<file path="src/rtl/tl_ul_arbiter_2to1.sv">
// Two-master to one-slave TL-UL arbiter with a single transaction in flight.
// Channel A is granted round-robin, the grant is held until the matching D beat is accepted, and D is routed back to the owner.
module tl_ul_arbiter_2to1 #(
    parameter bit RR_FIRST = 1'b0,
    parameter int ADDR_W   = 32,
    parameter int DATA_W   = 32,
    parameter int SRC_W    = 8,
    parameter int SIZE_W   = 2
) (
    input  logic                clk_i,
    input  logic                reset_ni,
    // requester 0
    input  logic                m0_a_valid,
    output logic                m0_a_ready,
    input  logic [2:0]          m0_a_opcode,
    input  logic [2:0]          m0_a_param,
    input  logic [SIZE_W-1:0]   m0_a_size,
    input  logic [SRC_W-1:0]    m0_a_source,
    input  logic [ADDR_W-1:0]   m0_a_address,
    input  logic [DATA_W/8-1:0] m0_a_mask,
    input  logic [DATA_W-1:0]   m0_a_data,
    output logic                m0_d_valid,
    input  logic                m0_d_ready,
    output logic [2:0]          m0_d_opcode,
    output logic [2:0]          m0_d_param,
    output logic [SIZE_W-1:0]   m0_d_size,
    output logic [SRC_W-1:0]    m0_d_source,
    output logic [DATA_W-1:0]   m0_d_data,
    output logic                m0_d_error,
    // requester 1
    input  logic                m1_a_valid,
    output logic                m1_a_ready,
    input  logic [2:0]          m1_a_opcode,
    input  logic [2:0]          m1_a_param,
    input  logic [SIZE_W-1:0]   m1_a_size,
    input  logic [SRC_W-1:0]    m1_a_source,
    input  logic [ADDR_W-1:0]   m1_a_address,
    input  logic [DATA_W/8-1:0] m1_a_mask,
    input  logic [DATA_W-1:0]   m1_a_data,
    output logic                m1_d_valid,
    input  logic                m1_d_ready,
    output logic [2:0]          m1_d_opcode,
    output logic [2:0]          m1_d_param,
    output logic [SIZE_W-1:0]   m1_d_size,
    output logic [SRC_W-1:0]    m1_d_source,
    output logic [DATA_W-1:0]   m1_d_data,
    output logic                m1_d_error,
    // memory controller slave
    output logic                s_a_valid,
    input  logic                s_a_ready,
    output logic [2:0]          s_a_opcode,
    output logic [2:0]          s_a_param,
    output logic [SIZE_W-1:0]   s_a_size,
    output logic [SRC_W-1:0]    s_a_source,
    output logic [ADDR_W-1:0]   s_a_address,
    output logic [DATA_W/8-1:0] s_a_mask,
    output logic [DATA_W-1:0]   s_a_data,
    input  logic                s_d_valid,
    output logic                s_d_ready,
    input  logic [2:0]          s_d_opcode,
    input  logic [2:0]          s_d_param,
    input  logic [SIZE_W-1:0]   s_d_size,
    input  logic [SRC_W-1:0]    s_d_source,
    input  logic [DATA_W-1:0]   s_d_data,
    input  logic                s_d_error,
    output logic                owner_o,
    output logic                busy_o
);
    localparam int MASK_W = DATA_W / 8;
    localparam int A_W    = 3 + 3 + SIZE_W + SRC_W + ADDR_W + MASK_W + DATA_W;

    typedef enum logic [1:0] {IDLE, A_PEND, WAIT_D} state_t;

    state_t state_q, state_d;
    logic   owner_q, owner_d;
    logic   prio_q, prio_d;
    logic   sel, a_sel, a_req, d_route, own_a_valid, own_d_ready;

    logic [A_W-1:0] m0_a_pkt, m1_a_pkt, s_a_pkt;

    assign m0_a_pkt = {m0_a_opcode, m0_a_param, m0_a_size, m0_a_source,
                       m0_a_address, m0_a_mask, m0_a_data};
    assign m1_a_pkt = {m1_a_opcode, m1_a_param, m1_a_size, m1_a_source,
                       m1_a_address, m1_a_mask, m1_a_data};
    assign s_a_pkt  = a_sel ? m1_a_pkt : m0_a_pkt;
    assign {s_a_opcode, s_a_param, s_a_size, s_a_source,
            s_a_address, s_a_mask, s_a_data} = s_a_pkt;

    // D payload is broadcast; only d_valid decides who actually sees a beat
    assign m0_d_opcode = s_d_opcode;
    assign m0_d_param  = s_d_param;
    assign m0_d_size   = s_d_size;
    assign m0_d_source = s_d_source;
    assign m0_d_data   = s_d_data;
    assign m0_d_error  = s_d_error;
    assign m1_d_opcode = s_d_opcode;
    assign m1_d_param  = s_d_param;
    assign m1_d_size   = s_d_size;
    assign m1_d_source = s_d_source;
    assign m1_d_data   = s_d_data;
    assign m1_d_error  = s_d_error;

    always_comb begin
        state_d     = state_q;
        owner_d     = owner_q;
        prio_d      = prio_q;
        a_sel       = owner_q;
        a_req       = 1'b0;
        d_route     = 1'b0;
        sel         = (m0_a_valid && m1_a_valid) ? prio_q : m1_a_valid;
        own_a_valid = owner_q ? m1_a_valid : m0_a_valid;
        own_d_ready = owner_q ? m1_d_ready : m0_d_ready;
        case (state_q)
            IDLE: begin
                a_sel = sel;
                a_req = m0_a_valid || m1_a_valid;
                if (a_req) begin
                    owner_d = sel;
                    state_d = s_a_ready ? WAIT_D : A_PEND;
                end
            end
            A_PEND: begin
                a_req = own_a_valid;
                if (own_a_valid && s_a_ready) begin
                    state_d = WAIT_D;
                end
            end
            WAIT_D: begin
                d_route = 1'b1;
                if (s_d_valid && own_d_ready) begin
                    prio_d  = ~owner_q;
                    state_d = IDLE;
                end
            end
            default: state_d = IDLE;
        endcase
    end

    // handshake outputs are held quiet while reset is asserted
    assign s_a_valid  = reset_ni && a_req;
    assign m0_a_ready = reset_ni && a_req && !a_sel && s_a_ready;
    assign m1_a_ready = reset_ni && a_req &&  a_sel && s_a_ready;
    assign s_d_ready  = reset_ni && d_route && own_d_ready;
    assign m0_d_valid = reset_ni && d_route && !owner_q && s_d_valid;
    assign m1_d_valid = reset_ni && d_route &&  owner_q && s_d_valid;
    assign owner_o    = owner_q;
    assign busy_o     = (state_q != IDLE);

    always_ff @(posedge clk_i) begin
        if (!reset_ni) begin
            state_q <= IDLE;
            owner_q <= RR_FIRST;
            prio_q  <= RR_FIRST;
        end else begin
            state_q <= state_d;
            owner_q <= owner_d;
            prio_q  <= prio_d;
        end
    end
endmodule

</file>
<file path="config.mk">
export PLATFORM = ihp-sg13g2
export DESIGN_NAME = tl_ul_arbiter_2to1
export DESIGN_NICKNAME = d
export VERILOG_FILES = /design/src/rtl/tl_ul_arbiter_2to1.sv
export SDC_FILE = /design/constraint.sdc
export NUM_CORES = 1
export LEC_CHECK = 0
export BUFFER_PORTS_ARGS = -buffer_cell sg13g2_buf_2
export CORE_MARGIN = 30
export CORE_UTILIZATION = 28
export CTS_CLUSTER_DIAMETER = 200
export DETAILED_ROUTE_END_ITERATION = 10
export MAX_ROUTING_LAYER = Metal4
export PLACE_DENSITY = 0.81
export SLEW_MARGIN = 0
export SYNTH_ARGS = -nofsm -noshare
export SYNTH_HDL_FRONTEND = slang
export SYNTH_SLANG_ARGS = --single-unit
</file>
<file path="constraint.sdc">
create_clock -name clk_i -period 2.2 [get_ports clk_i]
set_clock_uncertainty 0.1 [all_clocks]
set_input_delay 0.66 -clock clk_i [delete_from_list [all_inputs] [get_ports clk_i]]
set_output_delay 0.66 -clock clk_i [all_outputs]
set_load 0.02 [all_outputs]
</file>
==> metrics.cfg, run 1 <==
[route]
wl_per_cell_um = 42.0
drc_errors = 0
wirelength_um = 19100
final_antenna_net_count = 0
drt_pass1_iterations = 4
num_vias = 2431
drtIter0Drc = 202
via_per_inst = 5.34

[die]
die_h_um = 166
pin_count = 415
placementRows = 27
core_sq_mm = 0.0107
die_w_um = 166
die_area_sq_mm = 0.0274
tap_cells = 0
start_util_pct = 29.1

[global_routing]
antenna_found_initial = 0
track_usage_pct = 12.0
grt_pass1_vias = 2589
grt_overflow = 0
grt_pass1_wl_um = 24000
grt_start_max_net_pins = 9

[power_and_ir_drop]
pwr-share-comb_pct = 81.4
cellLeakagePower_nw = 381
sw_frac_of_total_pct = 34.7
p_int_w = 0.000632
ir_drop_mv = 3.25
power_frac_clock_pct = 7.3
switchingPower_w = 0.000335
powerDensity_mw_per_mm2 = 163
power_frac_seq_pct = 11.3

[cts]
cts.reportedPaths.clkPinSlew_ns = 0.02
cts_max_level = 1
tritoncts.num_buffers = 3
ctsHoldBuffers = 0
clockBufferDepth = 2
cts.sinks = 4
insertion_delay_ns = 0.16
root_buffer = buf_4
cts_tree = done

[synth]
synthDominantCellAreaShare_pct = 46.5
synth-seq-cells = 4
synth.distinct_cells = 22
yosysWarnings = 1
syn_inst = 233
yosys-top-cells-area = mux2_1 47%, buf_1 23%, buf_16 7.3%, dfrbpq_1 6.3%, mux2_2 3.8%
syn-cell-area_sq_mm = 0.00312
synth_top_cell_by_area = mux2_1
syn_avg_cell_area_sq_um = 13.4
yosysSeqAreaShare_pct = 6.28

[cells_and_area]
fin_area_sq_mm = 0.00593
register_area_sq_um = 196
diodes = 0
areaGrowthSynthToFinish_pct = 90.2
nFillCells = 554
drive_gt1_share_pct = 68.1
final_nets = 682
multi_input_area_sq_mm = 0.00184

[critical_path]
crit_type = in2out
critPathSlowestCell = buf_2
cp.arrival_ns = 1.63
end_kind = output port
crit_fanout = 8
crit_path_max_incr_delay_ns = 0.16
timing.rr.start = state_q[1]
cp_cell_sequence = buf_16, nand2b_1, nand3_1, buf_1, o21ai_1, buf_2, buf_16, buf_8, mux2_1, buf_2
worstSetupStartpointType = input pin
critPathRequiredTime_ns = 1.44
crit_path_start = m0_a_valid

[placement]
placed_area_sq_mm = 0.00496
gp_congestion = 0.846
dp_hpwl_um = 16400
numPortBuffers = 267

[sta]
rsz0062_at_grt = yes
hold_viol = 0
slew_headroom_pct = 93.4
drv_fanout = 0
tightest_slew_ns = 0.165
fmax_mhz = 419
min_period_ns = 2.39
setup_viol = 87
fin_setup_tns_ns = -13.79
final_max_slew_viol_count = 0
period_share_pct = 108
setup_ws_ns = -0.186

[flow_run]
maxCapViolCount = 0

[hold_path]
hold_class = reg2reg
hold_start = state_q[0]

[outcome]
violations = setup timing
outcome = finished with violations

## critical path: cells and delay by family
kind | cells | cell delay [ns]
buffers and inverters | 6 | 0.62
muxes | 1 | 0.16
and+or+nand+nor | 2 | 0.14
AOI/OAI and AO/OA | 1 | 0.06
## Yosys cell counts
master    count
a21o_1        1
a21oi_1       4
and2_1        2
buf_1        98
buf_16        5
buf_8         5
dfrbpq_1      4
inv_1         5
mux2_1       80
mux2_2        6
nand2_1       4
nand2b_1      2
nand3_1       3
nand4_1       1
nor2_1        2
nor2_2        1
nor2b_1       3
nor3_1        2
nor4_1        1
o21ai_1       2
or2_1         1
tiehi         1
## area by class of cell
cell class	count	area share [%]
Sequential cell	4	3.30
Timing Repair Buffer	324	64.0
Tie cell	4	0.489
Clock buffer	3	0.734
Inverter	5	0.459
Multi-Input combinational cell	115	31.0
## path summary, 6_finish.rpt
| path | slack [ns] | endpoint | cells past startpoint |
|---|---|---|---|
| setup / recovery | -0.19 | s_a_address[1] | 10 |
| hold reg to reg | 0.26 | state_q[0] | 2 |
| setup reg to reg | 0.13 | owner_o | 22 |
| hold / removal | 0.26 | state_q[0] | 2 |
## power by group through the flow
stage / Combinational, W / Clock, W / Sequential, W
floorplan: 0.000442 / 0 / 0.000110
global placement: 0.000610 / 0 / 0.000110
detailed placement: 0.000623 / 0 / 0.000110
CTS: 0.000721 / 0.0000715 / 0.000109
global route: 0.000823 / 0.0000755 / 0.000110
finish: 0.000788 / 0.0000703 / 0.000109
## logic make-up after synthesis
| logic type | synth area share (%) |
|---|---|
| buf+inv | 34.7 |
| flops | 6.28 |
| other cells | 0.233 |
| mux | 50.4 |
| simple gates | 6.22 |
| compound gates | 2.15 |
## state kept, by name (all words and copies together), names as in the netlist
register  flops
prio_q        1
state_q       2
owner_o       1
## through the flow
stage                     util [%]  std cells  total power (W)  hold WS (ns)  setup WS (ns)
after floorplan                  -        236         0.000551         0.212          0.102
after global placement        46.2        427         0.000720         0.248        -0.0838
after detailed placement      46.2        427         0.000733         0.252         -0.116
after CTS                     52.5        455         0.000902         0.263        -0.0779
after global routing          55.3        455          0.00101         0.278         -0.243
final                         55.3        455         0.000968         0.258         -0.186
## timing repair
action                     in CTS  in global routing
cloned                          0                  0
pin swaps                       1                  0
gates resized for setup        31                 30
setup endpoints to repair      82                 86
setup buffers                  25                  3
## cell usage in the layout, fill, tap and decap left out, types with 2 or more instances in the layout
cell / synthesis / final
o21ai_1: 2 / 2
mux2_2: 6 / 7
a21oi_1: 4 / 3
buf_1: 98 / 26
and2_1: 2 / 2
buf_4: 0 / 8
dfrbpq_1: 4 / 4
tiehi: 1 / 4
nor2_1: 2 / 2
buf_2: 0 / 249
mux2_1: 80 / 79
buf_16: 5 / 11
nand3_1: 3 / 3
nor2b_1: 3 / 3
nand2_1: 4 / 4
nand2b_1: 2 / 2
nor3_1: 2 / 2
buf_8: 5 / 33
inv_1: 5 / 5
## layer usage
metal   global-route usage, %  vias to the layer above  wire (um)
Metal3                   16.0                      117      10200
Metal2                   18.1                     1177       8090
Metal4                  0.808                        0        822
Metal1                      -                     1137          -
Metal5                      -                        -          0
Power figures use the tool's default switching activity.
==> inputs of run 2 (changes only) <==
Settings changed: CORE_ASPECT_RATIO from default to 1.5.
==> metrics.cfg, run 2 (synthesis gave the netlist of run 1 again) <==
[cells_and_area]
largest_register = state_q
final_nets = 657  ; -3.7%
largest_reg_flops = 2  ; unchanged
areaGrowthSynthToFinish_pct = 91.9
diodes = 0  ; unchanged
final_cell_mix = 227 x buf_2, 79 x mux2_1, 47 x buf_8
drive_gt1_share_pct = 70.5  ; +2.3 points
nFillCells = 556  ; +0.36%
final_common_cell = buf_2

[cts]
insertion_delay_ns = 0.15  ; about the same
tritoncts.num_buffers = 3  ; unchanged
cts_max_level = 1  ; unchanged
ctsHoldBuffers = 0  ; unchanged
cts.sinks = 4  ; unchanged
clockBufferDepth = 2  ; unchanged
cts_tree = done
root_buffer = buf_4
cts.reportedPaths.clkPinSlew_ns = 0.03  ; about the same

[power_and_ir_drop]
ir_drop_mv = 1.69  ; -48%
powerDensity_mw_per_mm2 = 167  ; +2.5%
cellLeakagePower_nw = 405  ; +6.4%

[route]
wl_per_cell_um = 45.5  ; +8.3%
metal2Wirelength_um = 7800  ; -3.5%
via_per_inst = 5.37  ; +0.42%
drc_errors = 0  ; unchanged
drt_pass1_iterations = 4  ; unchanged
metal4_length_um = 534  ; -35%
num_vias = 2307  ; -5.1%
wl_metal3_um = 11200  ; +10%
wirelength_um = 19600  ; +2.4%
final_antenna_net_count = 0  ; unchanged
drtIter0Drc = 172  ; -15%

[sta]
whs_ns = 0.283  ; +0.0246 ns
setup_ws_ns = -0.101  ; +0.0849 ns
slew_headroom_pct = 92.6  ; -0.78 points
setup_viol = 81  ; -6.9%
min_period_ns = 2.30  ; -0.0849 ns
tightest_slew_ns = 0.184  ; +0.0195 ns
final_max_slew_viol_count = 0  ; unchanged
drv_fanout = 0  ; unchanged
period_share_pct = 105  ; -3.9 points
hold_viol = 0  ; unchanged
rsz0062_at_grt = yes
fmax_mhz = 435  ; +3.7%

[critical_path]
crit_type = in2out
worstSetupStartpointType = input pin
cp.arrival_ns = 1.54  ; -0.09 ns
crit_fanout = 7  ; -1
critPathRequiredTime_ns = 1.44  ; about the same
end_kind = output port

[die]
pin_count = 415  ; unchanged
start_util_pct = 28.2  ; -0.83 points
core_sq_mm = 0.0110  ; +2.9%
die_w_um = 146  ; -12%
placementRows = 34  ; +26%
die_area_sq_mm = 0.0277  ; +0.95%
tap_cells = 0  ; unchanged
die_h_um = 189  ; +14%

[placement]
numPortBuffers = 267  ; unchanged
gp_congestion = 0.875  ; +3.4%
dp_slack_ns = -0.146  ; -0.0292 ns
dp_hpwl_um = 16200  ; -0.84%

[global_routing]
grt_pass1_vias = 2401  ; -7.3%
track_usage_pct = 11.7  ; -0.29 points
grt_overflow = 0  ; unchanged
grt_start_max_net_pins = 9  ; unchanged
antenna_found_initial = 0  ; unchanged
grt_pass1_wl_um = 24000  ; -0.27%

[outcome]
violations = setup timing
outcome = finished with violations

[hold_path]
hold_class = reg2reg

[flow_run]
maxCapViolCount = 0  ; unchanged

[run 2: changes by cell type in the layout (fill, tap and decap cells not counted), sizes merged]
cell  delta
buf     -25
[run 2: layout make-up]
| cell class | count | area (sq um) | share of cell area [%] |
|---|---|---|---|
| Inverter | 5 | 27.2 | 0.455 |
| Multi-Input combinational cell | 115 | 1850 | 30.8 |
| Tie cell | 4 | 29.0 | 0.485 |
| Sequential cell | 4 | 196 | 3.27 |
| Timing Repair Buffer | 299 | 3840 | 64.2 |
| Clock buffer | 3 | 43.5 | 0.728 |
[run 2: path summary, 6_finish.rpt]
path / from / to / slack [ns] / cells after the start
min: state_q[0] / state_q[0] / 0.28 / 2
min reg2reg: state_q[0] / state_q[0] / 0.28 / 2
max: m0_a_valid / s_a_data[23] / -0.10 / 9
max reg2reg: owner_o / prio_q / 1.15 / 4
[run 2: timing repair]
item                                    4_1_cts  5_1_grt
setup buffers                                 9        0
endpoints found under the setup margin       82       86
gates resized for setup                      51       32
pin swaps                                     1        0
[run 2: worst max-delay path, stage by stage]
cell and delay (ns):
buf_16 0.06, nand2b_1 0.03, nand3_1 0.09, o21ai_1 0.10
buf_8 0.14, buf_16 0.09, buf_1 0.09, mux2_1 0.17
buf_2 0.11
[run 2: per-stage QoR]
step	total power (W)	instance area (sq um)	setup TNS (ns)	utilization, %	std cells
2_1_floorplan	0.000551	3140	0	-	236
3_3_place_gp	0.000700	4820	-6.82	43.7	418
3_5_place_dp	0.000712	4820	-7.85	43.7	418
4_1_cts	0.000910	5570	-4.45	50.5	430
5_1_grt	0.00104	5980	-11.30	54.2	430
6_report	0.00100	5980	-4.85	54.2	430
[run 2: power breakdown]
group,switching [W],total [W],internal [W]
Sequential,0.00000428,0.000109,0.000105
Clock,0.0000186,0.0000683,0.0000494
Combinational,0.000318,0.000823,0.000504
[run 2: metal layers]
layer,global-route usage (%),part of all wire (%)
Metal5,-,0
Metal4,0.0972,2.7
Metal3,17.5,57
Metal2,15.9,40
==> inputs of run 3 (changes only) <==
Settings changed: REMOVE_ABC_BUFFERS from default to 1.
==> metrics.cfg, run 3 (synthesis gave the netlist of run 1 again) <==
[outcome]
outcome = finished with violations
violations = setup timing

[critical_path]
cp_cell_sequence = buf_16, nand2b_1, nand3_1, o21ai_1, buf_8, buf_16, buf_2, mux2_1, buf_8
cp_num_buf_inv = 5  ; unchanged
critPathRequiredTime_ns = 1.44  ; about the same
end_kind = output port
crit_fanout = 8  ; +1
cp.arrival_ns = 1.56  ; +0.02 ns
critPathSlowestCell = mux2_1
crit_family = buffers and inverters
crit_path_max_incr_delay_ns = 0.18  ; about the same
crit_type = in2out
rr_worst_depth = 4  ; unchanged
worstSetupStartpointType = input pin
cp_num_cells = 9  ; unchanged

[die]
core_sq_mm = 0.0110  ; unchanged
pin_count = 415  ; unchanged
die_area_sq_mm = 0.0277  ; unchanged
placementRows = 34  ; unchanged
die_h_um = 189  ; unchanged
tap_cells = 0  ; unchanged
die_w_um = 146  ; unchanged
start_util_pct = 28.2  ; unchanged

[cells_and_area]
final_cell_mix = 238 x buf_2, 80 x mux2_1, 39 x buf_8
areaGrowthSynthToFinish_pct = 83.8
diodes = 0  ; unchanged
fin_area_sq_mm = 0.00573  ; -4.2%
largest_reg_flops = 2  ; unchanged
final_nets = 657  ; unchanged
final_common_cell = buf_2
largest_register = state_q
nFillCells = 612  ; +10%
fin_cells = 430  ; unchanged
drive_gt1_share_pct = 69.5  ; -0.93 points
fin_util_pct = 51.9  ; -2.3 points

[power_and_ir_drop]
pwr-share-comb_pct = 80.8  ; -1.4 points
power_frac_clock_pct = 7.6  ; +0.8 points
ir_drop_mv = 2.11  ; +25%
sw_frac_of_total_pct = 34.6  ; +0.57 points
cellLeakagePower_nw = 406  ; +0.20%
powerDensity_mw_per_mm2 = 165  ; -1.4%
total_power_w = 0.000945  ; -5.5%
switchingPower_w = 0.000327  ; -4.0%
p_int_w = 0.000617  ; -6.4%
power_frac_seq_pct = 11.6  ; +0.7 points

[sta]
setup_ws_ns = -0.120  ; -0.0196 ns
fmax_mhz = 431  ; -0.84%
drv_fanout = 0  ; unchanged
slew_headroom_pct = 90.8  ; -1.9 points
setup_viol = 85  ; +4.9%
hold_viol = 0  ; unchanged
period_share_pct = 105  ; +0.89 points
min_period_ns = 2.32  ; +0.0196 ns
final_max_slew_viol_count = 0  ; unchanged
tightest_slew_ns = 0.232  ; +0.0473 ns
rsz0062_at_grt = yes

[global_routing]
grt_start_max_net_pins = 9  ; unchanged
grt_pass1_wl_um = 28700  ; +20%
grt_pass1_vias = 2249  ; -6.3%
grt_overflow = 0  ; unchanged
track_usage_pct = 14.6  ; +2.9 points
antenna_found_initial = 0  ; unchanged

[cts]
clockBufferDepth = 2  ; unchanged
root_buffer = buf_4
ctsHoldBuffers = 0  ; unchanged
cts.reportedPaths.clkPinSlew_ns = 0.03  ; about the same
cts_tree = done
cts.sinks = 4  ; unchanged
insertion_delay_ns = 0.16  ; about the same
tritoncts.num_buffers = 3  ; unchanged
cts_max_level = 1  ; unchanged

[placement]
dpl.cell_count = 424  ; +1.4%
dp_hpwl_um = 21000  ; +30%
dp_slack_ns = -0.155  ; -0.00969 ns
gp_congestion = 0.836  ; -4.5%
numPortBuffers = 267  ; unchanged
placed_area_sq_mm = 0.00482  ; -0.11%

[route]
drc_errors = 0  ; unchanged
final_antenna_net_count = 0  ; unchanged
drt_pass1_iterations = 4  ; unchanged
num_vias = 2317  ; +0.43%
wirelength_um = 23700  ; +21%
drtIter0Drc = 146  ; -15%
wl_per_cell_um = 55.2  ; +21%
via_per_inst = 5.39  ; +0.43%

[hold_path]
hold_class = reg2reg
hold_depth = 2  ; unchanged

[flow_run]
maxCapViolCount = 0  ; unchanged

==> run 3: cell count changes in the layout (fill, tap and decap cells not counted) <==
cell | before | now
buf_1 | 8 | 10
buf_16 | 12 | 9
buf_2 | 227 | 238
buf_4 | 8 | 6
buf_8 | 47 | 39
mux2_1 | 79 | 80
mux2_2 | 7 | 6
nor4_1 | 0 | 1
nor4_2 | 1 | 0
==> run 3: worst register-to-register path, stage delays in order (launching register included) <==
cell and delay [ns]:
dfrbpq_1 0.24, mux2_1 0.19, nand4_1 0.13, mux2_1 0.16
and2_1 0.09
==> run 3: layout make-up <==
type / instances / area (sq um) / share of cell area, %
inverter: 5 / 27.2 / 0.475
multi-input combinational: 115 / 1830 / 32.0
clock buffer: 3 / 43.5 / 0.760
sequential: 4 / 196 / 3.42
tie: 4 / 29.0 / 0.506
timing repair buffer: 299 / 3600 / 62.9
==> run 3: routing by layer <==
layer / global-route usage, % / wire [um]
Metal5: - / 0
Metal2: 20.9 / 10200
Metal3: 21.0 / 13200
Metal4: 0.0486 / 370
==> run 3: timing repair <==
item | CTS | global route
endpoints found under the hold margin | 0 | 0
endpoints found under the setup margin | 83 | 86
resized for setup | 47 | 22
setup buffers | 3 | 0
pin swaps | 1 | 0
==> run 3: worst paths after layout <==
kind / start / end / slack [ns]
worst min-delay path: state_q[0] / state_q[0] / 0.27
worst max-delay path: m0_a_valid / s_a_address[28] / -0.12
worst max register to register: owner_o / prio_q / 1.17
worst min register to register: state_q[0] / state_q[0] / 0.27
==> run 3: power by group through the flow <==
stage | Sequential [W] | Clock, W | Combinational [W]
6_report | 0.000110 | 0.0000715 | 0.000763
5_1_grt | 0.000110 | 0.0000770 | 0.000795
4_1_cts | 0.000110 | 0.0000743 | 0.000710
3_5_place_dp | 0.000111 | 0 | 0.000593
3_3_place_gp | 0.000110 | 0 | 0.000582
2_1_floorplan | 0.000110 | 0 | 0.000409
==> run 3: metrics by stage <==
stage	TNS [ns]	hold slack, ns
3_3_place_gp	-5.68	0.248
3_5_place_dp	-8.09	0.274
2_1_floorplan	-224.67	0.212
5_1_grt	-12.08	0.301
4_1_cts	-5.86	0.276
6_report	-4.59	0.269
